$ cat config.mk
export PLATFORM = ihp-sg13g2
export DESIGN_NAME = reg_seq_ctrl
export DESIGN_NICKNAME = d
export VERILOG_FILES = /design/src/rtl/reg_seq_ctrl.sv
export SDC_FILE = /design/constraint.sdc
export NUM_CORES = 1
export LEC_CHECK = 0
export ABC_AREA = 1
export BUFFER_PORTS_ARGS = -buffer_cell sg13g2_buf_2
export CAP_MARGIN = 5
export CORE_UTILIZATION = 52
export DETAILED_ROUTE_END_ITERATION = 16
export PLACE_DENSITY = 0.88
export SLEW_MARGIN = 5
export SYNTH_ARGS = -nofsm -noshare
export SYNTH_HDL_FRONTEND = slang
export SYNTH_SLANG_ARGS = --single-unit
$ cat constraint.sdc
create_clock -name clk -period 1.45 [get_ports clk]
set_clock_uncertainty 0.2 [all_clocks]
set_input_delay 0.0725 -clock clk [delete_from_list [all_inputs] [get_ports clk]]
set_output_delay 0.0725 -clock clk [all_outputs]
set_load 0.1 [all_outputs]
$ cat src/rtl/reg_seq_ctrl.sv
// Multi-cycle sequencer: fetches 8-bit instructions, runs them through an 8-bit ALU, drives the 4x8 register group.
// Latency FETCH->FETCH: NOP 2, ALU/MOV 4, LDI 5, JMP/JZ 4; no backpressure, start is ignored while busy.
module reg_seq_ctrl #(
    parameter logic [7:0] PROG_START = 8'h00
) (
    input  logic       clk,
    input  logic       rst_n,
    input  logic       start,
    output logic [7:0] mem_addr,
    input  logic [7:0] mem_data,
    output logic       rf_we,
    output logic [1:0] rf_sr,
    output logic [1:0] rf_dr,
    output logic [7:0] rf_i,
    input  logic [7:0] rf_s,
    input  logic [7:0] rf_d,
    output logic       busy,
    output logic       halted,
    output logic       zf,
    output logic       cf
);

    typedef enum logic [2:0] {
        S_IDLE   = 3'd0,
        S_FETCH  = 3'd1,
        S_DECODE = 3'd2,
        S_IMM    = 3'd3,
        S_EXEC   = 3'd4,
        S_WB     = 3'd5,
        S_HALT   = 3'd6
    } state_t;

    localparam logic [3:0] OP_MOV  = 4'h1;
    localparam logic [3:0] OP_ADD  = 4'h2;
    localparam logic [3:0] OP_SUB  = 4'h3;
    localparam logic [3:0] OP_AND  = 4'h4;
    localparam logic [3:0] OP_OR   = 4'h5;
    localparam logic [3:0] OP_LDI  = 4'h6;
    localparam logic [3:0] OP_JMP  = 4'h7;
    localparam logic [3:0] OP_JZ   = 4'h8;
    localparam logic [3:0] OP_HALT = 4'hF;

    state_t     r_state;
    state_t     w_next;
    logic [7:0] r_pc;
    logic [7:0] r_ir;
    logic [7:0] r_imm;
    logic [7:0] r_res;
    logic       r_zf;
    logic       r_cf;
    logic       r_we;

    logic [3:0] w_opc;
    logic [7:0] w_pc_nxt;
    logic [8:0] w_sum;
    logic [8:0] w_diff;
    logic [7:0] w_alu_res;
    logic       w_alu_cf;
    logic       w_res_upd;
    logic       w_flag_upd;

    assign w_opc  = r_ir[7:4];
    assign w_sum  = {1'b0, rf_d} + {1'b0, rf_s};
    // Bit 8 of the widened difference is the borrow (set exactly when d < s).
    assign w_diff = {1'b0, rf_d} - {1'b0, rf_s};

    always_comb begin
        w_alu_res  = r_res;
        w_alu_cf   = r_cf;
        w_res_upd  = 1'b0;
        w_flag_upd = 1'b0;
        case (w_opc)
            OP_MOV: begin
                w_alu_res = rf_s;
                w_res_upd = 1'b1;
            end
            OP_ADD: begin
                w_alu_res  = w_sum[7:0];
                w_alu_cf   = w_sum[8];
                w_res_upd  = 1'b1;
                w_flag_upd = 1'b1;
            end
            OP_SUB: begin
                w_alu_res  = w_diff[7:0];
                w_alu_cf   = w_diff[8];
                w_res_upd  = 1'b1;
                w_flag_upd = 1'b1;
            end
            OP_AND: begin
                w_alu_res  = rf_d & rf_s;
                w_alu_cf   = 1'b0;
                w_res_upd  = 1'b1;
                w_flag_upd = 1'b1;
            end
            OP_OR: begin
                w_alu_res  = rf_d | rf_s;
                w_alu_cf   = 1'b0;
                w_res_upd  = 1'b1;
                w_flag_upd = 1'b1;
            end
            OP_LDI: begin
                w_alu_res = r_imm;
                w_res_upd = 1'b1;
            end
            default: begin
            end
        endcase
    end

    always_comb begin
        w_next   = r_state;
        w_pc_nxt = r_pc;
        case (r_state)
            S_IDLE, S_HALT: begin
                if (start) begin
                    w_next   = S_FETCH;
                    w_pc_nxt = PROG_START;
                end
            end
            S_FETCH: begin
                w_next   = S_DECODE;
                w_pc_nxt = r_pc + 8'd1;
            end
            S_DECODE: begin
                case (w_opc)
                    OP_LDI, OP_JMP, OP_JZ:                 w_next = S_IMM;
                    OP_HALT:                               w_next = S_HALT;
                    OP_MOV, OP_ADD, OP_SUB, OP_AND, OP_OR: w_next = S_EXEC;
                    default:                               w_next = S_FETCH;
                endcase
            end
            S_IMM: begin
                w_next   = S_EXEC;
                w_pc_nxt = r_pc + 8'd1;
            end
            S_EXEC: begin
                if (w_opc == OP_JMP) begin
                    w_next   = S_FETCH;
                    w_pc_nxt = r_imm;
                end else if (w_opc == OP_JZ) begin
                    w_next = S_FETCH;
                    if (r_zf) begin
                        w_pc_nxt = r_imm;
                    end
                end else begin
                    w_next = S_WB;
                end
            end
            S_WB: begin
                w_next = S_FETCH;
            end
            default: begin
                w_next = S_IDLE;
            end
        endcase
    end

    always_ff @(posedge clk or negedge rst_n) begin
        if (!rst_n) begin
            r_state <= S_IDLE;
            r_pc    <= 8'h00;
            r_ir    <= 8'h00;
            r_imm   <= 8'h00;
            r_res   <= 8'h00;
            r_zf    <= 1'b0;
            r_cf    <= 1'b0;
            r_we    <= 1'b0;
        end else begin
            r_state <= w_next;
            r_pc    <= w_pc_nxt;
            r_we    <= (w_next == S_WB);
            if (r_state == S_FETCH) begin
                r_ir <= mem_data;
            end
            if (r_state == S_IMM) begin
                r_imm <= mem_data;
            end
            // RES and the IR-derived selects only move outside WB, so they hold steady across the write edge.
            if (r_state == S_EXEC) begin
                if (w_res_upd) begin
                    r_res <= w_alu_res;
                end
                if (w_flag_upd) begin
                    r_zf <= (w_alu_res == 8'h00);
                    r_cf <= w_alu_cf;
                end
            end
        end
    end

    assign mem_addr = r_pc;
    assign rf_we    = r_we;
    assign rf_sr    = r_ir[1:0];
    assign rf_dr    = r_ir[3:2];
    assign rf_i     = r_res;
    assign busy     = (r_state != S_IDLE) && (r_state != S_HALT);
    assign halted   = (r_state == S_HALT);
    assign zf       = r_zf;
    assign cf       = r_cf;

endmodule

==> results.cfg, run 1 <==
[clock_tree]
clockBufferDepth = 2
htree_num_levels = 3
cts.clk_slew.worst_paths_ps = 50
clock-sinks = 38
cts_tree = built
clk_latency_ps = 230
cts-root-buf = buf_4
numCtsBuffers = 9

[sta]
finalSetupViolCount = 13
fmax_mhz = 568
slew_viol_final = 0
drv_fanout = 0
setup_ws_ps = -309
max_slew_margin = 0.902
hold_ws_ps = 45.2
worst_slew_pin_slew_ps = 247
finalCritPeriodShare = 1.21
rsz0062_at_grt = true
hold_viol_final = 0
period_minus_slack_ps = 1760

[layout]
utilization = 0.760
nNetsFinal = 576
area_growth_pct = 38.1
antenna_cells = 0
multi_input_area_sq_mm = 0.00261
nFillCells = 343
layout-drive-gt1-share = 0.282
layout.area.seq_sq_mm = 0.00188
stdcell_area_sq_mm = 0.00655

[power_and_ir_drop]
p_seq_frac = 0.347
combPwrFrac = 0.574
max-vdd-ir-drop_mv = 9.08
leakagePower_nw = 186
power.total_mw = 6.89
p_clk_frac = 0.079
power_switching_mw = 3.12
p_int_mw = 3.77
p_sw_frac = 0.453
power_density_mw_per_mm2 = 1050

[worst_setup_path]
cpMostUsedCell = nand2_2
timing.rr.start = r_ir[5]
cp_max_fo = 6
worstSetupStartpoint = r_ir[5]
critPathKind = reg2reg
critPathRequiredTime_ps = 1360
worst_setup_path_start_kind = flop
critPathSlowestCell = dfrbpq_2
path_buf_inv = 1
cp.arrival_ps = 1670
cpPeakStageDelay_ps = 240
path_cells = nand2_2, nand2_2, nand2_2, nand2_2, a22oi_1, nand3_1, inv_1, nand3_1, nor2_1, nand2b_1, nor2_2, nor2b_2, nand2_2, nand2_2
endpoint_kind = flop
cp_top_family = simple AND/OR/NAND/NOR gates

[floorplan]
initial_utilization = 0.550
core_sq_mm = 0.00862
die_area_sq_mm = 0.0170
rows = 24
fp.dieW_microns = 131
die_h_microns = 131
tap_cells = 0
io_pins = 52

[logic_synthesis]
synth_compound_area_frac = 0.143
synth_cell_type_count = 27
postSynthNetCount = 405
yosysWarnings = 1
synth_mux_area_frac = 0.0191
postSynthCellCount = 378
yosys.area_share.simple = 0.355
synth_comb_area_leader = simple AND/OR/NAND/NOR gates
ys_seq_area_frac = 0.392
syn-mean-instance-area_sq_um = 12.6
synthesis.area_sq_mm = 0.00474
synthXorXnorAreaFrac = 0.00918
yosys_register_bits = 38

[placement]
portBuffers = 51
dpl_cell_area_sq_mm = 0.00576
place_ws_ps = -192
dp_hpwl_microns = 8670
globalplace.congestion = 0.477

[detailed_routing]
wl_microns = 14200
drt-initial-drc-count = 339
vias = 3518
via_per_inst = 6.35
ant_nets = 0
wl_per_cell_microns = 25.6
drc = 0
first_pass_iters = 7

[outcome]
failed_checks = negative setup slack
status = finished, violations left

[hold_path]
hold_class = in2reg
hold_start = rf_d[7]

[global_routing]
antenna_found_initial = 0
grt_max_degree = 9
grt.total_usage = 0.0936
grt_pass1_vias = 3075
grt.overflow.total = 0
grt_pass1_wl_microns = 18500

[job]
cap_viol_max_count = 0
==> state kept, by name, indices dropped and copies added, names as in the netlist <==
register and cells:
r_imm 8, rf_i 8, cf 1, rf_we 1, zf 1, r_ir 8, r_state 3, mem_addr 8
==> tightest hold or removal path, delay by kind of cell <==
family,cells,cell delay [ps]
simple gates,1,50
compound gates,2,170
buf+inv,2,140
==> kinds of logic after synthesis <==
family / after synthesis
XOR/XNOR: 3
buffers and inverters: 68
multiplexers: 5
AND/OR/NAND/NOR: 196
flip-flops: 38
AO/OA/AOI/OAI: 68
==> power by group through the flow <==
stage	clock, mW	sequential, mW	combinational (mW)
6_report	0.547	2.39	3.95
5_1_grt	0.594	2.43	4.20
4_1_cts	0.539	2.36	3.30
3_5_place_dp	0	2.37	3.11
3_3_place_gp	0	2.35	3.02
2_1_floorplan	0	3.02	1.51
==> stage by stage <==
stage / std cells / setup TNS [ps]
final: 554 / -965
after CTS: 539 / -467
after global placement: 497 / -279
after detailed placement: 497 / -457
after global routing: 554 / -2390
after floorplan: 378 / -5.39
==> cell usage after synthesis <==
library cell / n / area (sq um)
a21o_1: 1 / 12.7
a21oi_1: 13 / 118
a221oi_1: 5 / 72.6
a22oi_1: 16 / 174
and2_1: 2 / 18.1
and3_1: 1 / 12.7
buf_1: 8 / 58.1
dfrbpq_1: 38 / 1860
inv_1: 57 / 310
inv_2: 3 / 21.8
mux2_1: 5 / 90.7
nand2_1: 59 / 428
nand2_2: 25 / 272
nand2b_1: 9 / 81.6
nand3_1: 30 / 272
nand4_1: 3 / 32.7
nor2_1: 44 / 319
nor2_2: 5 / 54.4
nor2b_1: 6 / 54.4
nor2b_2: 1 / 12.7
nor3_1: 6 / 54.4
nor3_2: 3 / 49.0
nor4_1: 1 / 10.9
o21ai_1: 33 / 299
or2_1: 1 / 9.07
xnor2_1: 2 / 29.0
xor2_1: 1 / 14.5
==> layout by cell type, fill, tap and decap left out, types with 7 or more instances in the layout <==
cell type      count
a21oi_1           11
a22oi_1           16
buf_1             96
buf_2             61
buf_4             10
dfrbpq_1          28
dfrbpq_2          10
dlygate4sd3_1     10
inv_1             50
inv_2              9
nand2_1           56
nand2_2           28
nand2b_1           9
nand3_1           30
nor2_1            31
nor2_2            18
nor3_2             7
o21ai_1           33
==> worst paths after layout <==
kind | endpoint | slack, ps | depth (start not counted)
max | zf | -310 | 14
min reg2reg | mem_addr[3] | 100 | 2
max in group asynchronous | cf | 490 | 3
max reg2reg | zf | -310 | 14
min in group asynchronous | r_ir[7] | 240 | 2
min | cf | 50 | 5
==> layer usage <==
layer   track usage  wire length, microns  share of wire  up-vias
Metal1            -                     -              -     1609
Metal2        0.261                  6730           0.47     1580
Metal3        0.126                  5220           0.37      325
Metal4      0.00576                  2210           0.16        4
Metal5            0                     8        0.00056        -
==> what timing repair did <==
action	in CTS	in global routing
endpoints found under the setup margin	7	18
setup buffers	16	23
pin swaps	12	25
resized for setup	9	41
endpoints found under the hold margin	20	0
hold buffers	10	0
==> layout make-up <==
type / count / area share
Clock inverter: 2 / 0.00166
Inverter: 60 / 0.0548
Multi-Input combinational cell: 272 / 0.398
Clock buffer: 14 / 0.0255
Timing Repair Buffer: 168 / 0.234
Sequential cell: 38 / 0.287
Power figures use the tool's default switching activity.
==> run 2: changes to the inputs <==
--- a/config.mk
+++ b/config.mk
@@ -8,9 +8,9 @@
 export ABC_AREA = 1
 export BUFFER_PORTS_ARGS = -buffer_cell sg13g2_buf_2
 export CAP_MARGIN = 5
-export CORE_UTILIZATION = 52
+export CORE_UTILIZATION = 60
 export DETAILED_ROUTE_END_ITERATION = 16
-export PLACE_DENSITY = 0.88
+export PLACE_DENSITY = 0.95
 export SLEW_MARGIN = 5
 export SYNTH_ARGS = -nofsm -noshare
 export SYNTH_HDL_FRONTEND = slang
==> constraint.sdc (replaced) <==
create_clock -name clk -period 2.1 [get_ports clk]
set_clock_uncertainty 0.2 [all_clocks]
set_input_delay 0.105 -clock clk [delete_from_list [all_inputs] [get_ports clk]]
set_output_delay 0.105 -clock clk [all_outputs]
set_load 0.1 [all_outputs]
==> run 2 against run 1 <==
The run now ends clean; die area shrank 9.9%; critical path depth unchanged; first-iteration DRC count is 35% lower; hold slack lost 4.1 ps; worst setup slack better by 640 ps; routed wire length decreased by 29%; sequential share of layout area up 4.9 points; global-route usage down 0.10 points; cell count down 18%; critical endpoint unchanged; largest cell class unchanged.
==> results.cfg, run 2 (same netlist as run 1, synthesis figures left out) <==
[outcome]
status = completed

[clock_tree]
clockBufferDepth = 2
htree_num_levels = 3
clk_latency_ps = 220
numCtsBuffers = 9
cts_setup_buffers = 0
cts_resized = 0
cts-root-buf = buf_4
clock-sinks = 38
cts_hold_buf = 10
cts_tree = built
cts.clk_slew.worst_paths_ps = 40

[worst_setup_path]
cpPeakStageDelay_ps = 250
critPathRequiredTime_ps = 2010
endpoint_kind = flop
critPathSlowestCell = dfrbpq_1
worst_setup_path_start_kind = flop
path_buf_inv = 2
cp_top_family = simple AND/OR/NAND/NOR gates
critPathKind = reg2reg
cp.arrival_ps = 1680
path_cells = nor2_1, nand2_1, nand2_2, buf_1, a22oi_1, nand3_1, inv_1, nand3_1, nor2_1, nand2b_1, nor2_1, nor2b_2, nand2_2, nand2_2
cp_max_fo = 6
rrSetupSlack_ps = 330

[floorplan]
io_pins = 52
initial_utilization = 0.618
die_h_microns = 124
die_area_sq_mm = 0.0154
fp.dieW_microns = 124
tap_cells = 0
core_sq_mm = 0.00768
rows = 23

[sta]
period_minus_slack_ps = 1770
tns_ps = 0
drv_fanout = 0
fmax_mhz = 564
setup_ws_ps = 327
finalSetupViolCount = 0
max_slew_margin = 0.869
worst_slew_pin_slew_ps = 328
rsz0062_at_grt = false
hold_viol_final = 0
slew_viol_final = 0
finalCritPeriodShare = 0.844

[layout]
nNetsFinal = 482
area_growth_pct = 16.9
nFillCells = 346
layout_common_cells = inv_1, nand2_1, buf_2
antenna_cells = 0
layout-drive-gt1-share = 0.213

[power_and_ir_drop]
power_density_mw_per_mm2 = 703
leakagePower_nw = 171
max-vdd-ir-drop_mv = 9.61
power.total_mw = 3.90

[global_routing]
grt.overflow.total = 0
grt_max_degree = 9
grt_pass1_wl_microns = 16300
grt_pass1_vias = 2694
grt.total_usage = 0.0925
antenna_found_initial = 0

[detailed_routing]
first_pass_iters = 4
drc = 0
vias = 2762
wl_per_cell_microns = 22.1
via_per_inst = 6.07
wl_metal2_microns = 5110
drt-initial-drc-count = 219
route.metal4.wl_microns = 809
wl_microns = 10100
ant_nets = 0
top_layer_used = Metal4
routed-wl-metal3_microns = 4140

[placement]
globalplace.congestion = 0.502
dp_hpwl_microns = 7980
portBuffers = 51
place_ws_ps = 365

[hold_path]
hold_class = in2reg

[job]
cap_viol_max_count = 0
==> run 2: cell count changes in the layout (fill, tap and decap cells not counted), moves of 10 or more <==
| cell | change |
|---|---|
| buf_1 | -83 |
| nor2_1 | +13 |
| nor2_2 | -13 |
| buf_2 | -10 |
| dfrbpq_1 | +10 |
| dfrbpq_2 | -10 |
==> run 2: power breakdown <==
part	switching (mW)	internal, mW	total, mW
Combinational	1.44	0.521	1.96
Sequential	0.172	1.44	1.62
Clock	0.162	0.160	0.321
Total	1.78	2.12	3.90
==> run 2: routing by layer <==
| layer | vias to the layer above | GRT usage |
|---|---|---|
| Metal1 | 1416 | - |
| Metal2 | 1201 | 0.251 |
| Metal3 | 145 | 0.134 |
| Metal4 | 0 | 0.00123 |
| Metal5 | - | 0 |
==> run 2: worst min-delay path, stage by stage <==
cell	delay, ps
buf_2	70
a221oi_1	70
nand3_1	60
mux2_1	100
==> run 2: path summary, 6_finish.rpt <==
check / from / end / cells after the start
worst max-delay path: r_ir[5] / zf / 14
worst min register to register: r_ir[0] / r_ir[0] / 2
worst max register to register: r_ir[5] / zf / 14
worst min-delay path: rf_s[4] / rf_i[4] / 4
max in group asynchronous: rst_n / mem_addr[4] / 4
min in group asynchronous: rst_n / r_imm[5] / 2
==> run 2: area by class of cell <==
type                    instances  area, sq um  area share
repair buffers                 74          720       0.130
multi-input cells             272         2490       0.449
clock buffers                   9          131      0.0235
inverters                      60          332      0.0598
flip-flops and latches         38         1860       0.336
clock inverters                 2         10.9     0.00196
==> run 2: through the flow <==
stage | area, sq um | cells | utilization | hold WS, ps
floorplan | 4740 | 378 | - | 2.01
global placement | 5240 | 434 | 0.683 | 80.3
detailed placement | 5240 | 434 | 0.683 | 87.0
CTS | 5550 | 455 | 0.723 | 29.3
global route | 5550 | 455 | 0.723 | 49.3
finish | 5550 | 455 | 0.723 | 41.1
==> run 3: changes to the inputs <==
--- a/config.mk
+++ b/config.mk
@@ -8,9 +8,9 @@
 export ABC_AREA = 1
 export BUFFER_PORTS_ARGS = -buffer_cell sg13g2_buf_2
 export CAP_MARGIN = 5
-export CORE_UTILIZATION = 60
+export CORE_UTILIZATION = 57
 export DETAILED_ROUTE_END_ITERATION = 16
-export PLACE_DENSITY = 0.95
+export PLACE_DENSITY = 0.91
 export SLEW_MARGIN = 5
 export SYNTH_ARGS = -nofsm -noshare
 export SYNTH_HDL_FRONTEND = slang
==> constraint.sdc (replaced) <==
create_clock -name clk -period 1.8 [get_ports clk]
set_clock_uncertainty 0.2 [all_clocks]
set_input_delay 0.09 -clock clk [delete_from_list [all_inputs] [get_ports clk]]
set_output_delay 0.09 -clock clk [all_outputs]
set_load 0.1 [all_outputs]
==> run 3 against run 2 <==
Combinational power rose by 20%; critical endpoint unchanged; critical path depth up 2; critical path type unchanged; highest routed layer is now Metal5; routed wire length increased by 4.8%; first-iteration DRC count decreased by 32%.
==> results.cfg, run 3 (same netlist as run 1, synthesis figures left out) <==
[outcome]
status = completed

[placement]
dp_hpwl_microns = 8280
portBuffers = 51
globalplace.congestion = 0.472

[detailed_routing]
drc = 0
top_layer_used = Metal5
first_pass_iters = 4
ant_nets = 0
routed-wl-metal3_microns = 4530
wl_metal2_microns = 5270
drt-initial-drc-count = 149
vias = 2814
wl_per_cell_microns = 23.0
wl_microns = 10500
via_per_inst = 6.16
route.metal4.wl_microns = 721

[layout]
area_growth_pct = 17.9
utilization = 0.709
antenna_cells = 0
layout-drive-gt1-share = 0.232
layout_common_cells = inv_1, nand2_1, buf_2
nFillCells = 379
nNetsFinal = 484

[floorplan]
fp.dieW_microns = 126
initial_utilization = 0.602
die_area_sq_mm = 0.0159
io_pins = 52
die_h_microns = 126
tap_cells = 0
rows = 23
core_sq_mm = 0.00789

[clock_tree]
numCtsBuffers = 9
clk_latency_ps = 230
cts_tree = built
cts.clk_slew.worst_paths_ps = 40
clock-sinks = 38
cts-root-buf = buf_4
clockBufferDepth = 2
htree_num_levels = 3

[global_routing]
grt_pass1_wl_microns = 16800
grt_pass1_vias = 2780
grt_max_degree = 9
grt.overflow.total = 0
grt.total_usage = 0.0945
antenna_found_initial = 0

[job]
cap_viol_max_count = 0

[worst_setup_path]
critPathRequiredTime_ps = 1710
cp_max_fo = 5
cp.arrival_ps = 1610
worst_setup_path_start_kind = flop
critPathKind = reg2reg
timing.rr.start = r_ir[4]
worstSetupStartpoint = r_ir[4]
endpoint_kind = flop

[power_and_ir_drop]
max-vdd-ir-drop_mv = 8.75
leakagePower_nw = 179
power_density_mw_per_mm2 = 827

[sta]
period_minus_slack_ps = 1690
slew_viol_final = 0
fmax_mhz = 590
worst_slew_pin_slew_ps = 333
finalSetupViolCount = 0
rsz0062_at_grt = false
finalCritPeriodShare = 0.942
tns_ps = 0
max_slew_margin = 0.867
hold_viol_final = 0
drv_fanout = 0

[hold_path]
hold_start = rf_s[4]
hold_class = in2reg
run 3: critical path, cell delays in order (launching register included):
cell,delay [ps]
dfrbpq_1,200
inv_2,70
nor2_1,60
inv_1,60
nor3_2,60
inv_2,70
nor2_1,40
nor2_1,60
nand4_1,120
nor2_1,110
nand3_1,90
nor2_1,70
nand2b_1,70
nor2_1,70
nor2b_2,120
nand2_2,70
nand2_2,30
run 3: metrics by stage:
| stage | setup WS (ps) | hold slack, ps | instances | instance area (sq um) | power, mW |
|---|---|---|---|---|---|
| CTS | 70.6 | 2.48 | 457 | 5570 | 4.59 |
| global route | 2.12 | 7.90 | 457 | 5590 | 4.90 |
| finish | 105 | 23.3 | 457 | 5590 | 4.62 |
| global placement | 175 | 77.2 | 436 | 5270 | 4.11 |
| floorplan | 55.0 | -13.0 | 378 | 4750 | 3.62 |
| detailed placement | 80.0 | 80.9 | 436 | 5270 | 4.18 |
run 3: final cells by class:
cell class                 instances  area [sq um]  area share
clock buffer                       9           131      0.0234
clock inverter                     2          10.9     0.00195
inverter                          60           334      0.0597
multi-input combinational        272          2510       0.450
sequential                        38          1870       0.333
timing repair buffer              76           738       0.132
run 3: path summary, 6_finish.rpt:
| kind | to | slack [ps] | cells past startpoint |
|---|---|---|---|
| min | rf_i[4] | 20 | 4 |
| max | zf | 110 | 16 |
| max reg2reg | zf | 110 | 16 |
| min in group asynchronous | rf_i[1] | 260 | 2 |
| max in group asynchronous | r_imm[0] | 830 | 3 |
| min reg2reg | r_ir[2] | 100 | 2 |
run 3: routing by layer:
| metal | track usage | vias to the layer above |
|---|---|---|
| Metal4 | 0.000898 | 2 |
| Metal2 | 0.245 | 1277 |
| Metal1 | - | 1423 |
| Metal5 | 0 | - |
| Metal3 | 0.145 | 112 |
run 3: power by group:
group | internal, mW | switching, mW
sequential | 1.69 | 0.198
clock | 0.187 | 0.205
combinational | 0.624 | 1.72
run 3: what timing repair did:
action                                  CTS  global route
resized for setup                         0             7
endpoints found under the setup margin    0             4
setup buffers                             0             0
hold endpoints to repair                 22             0
hold buffers                             10             0
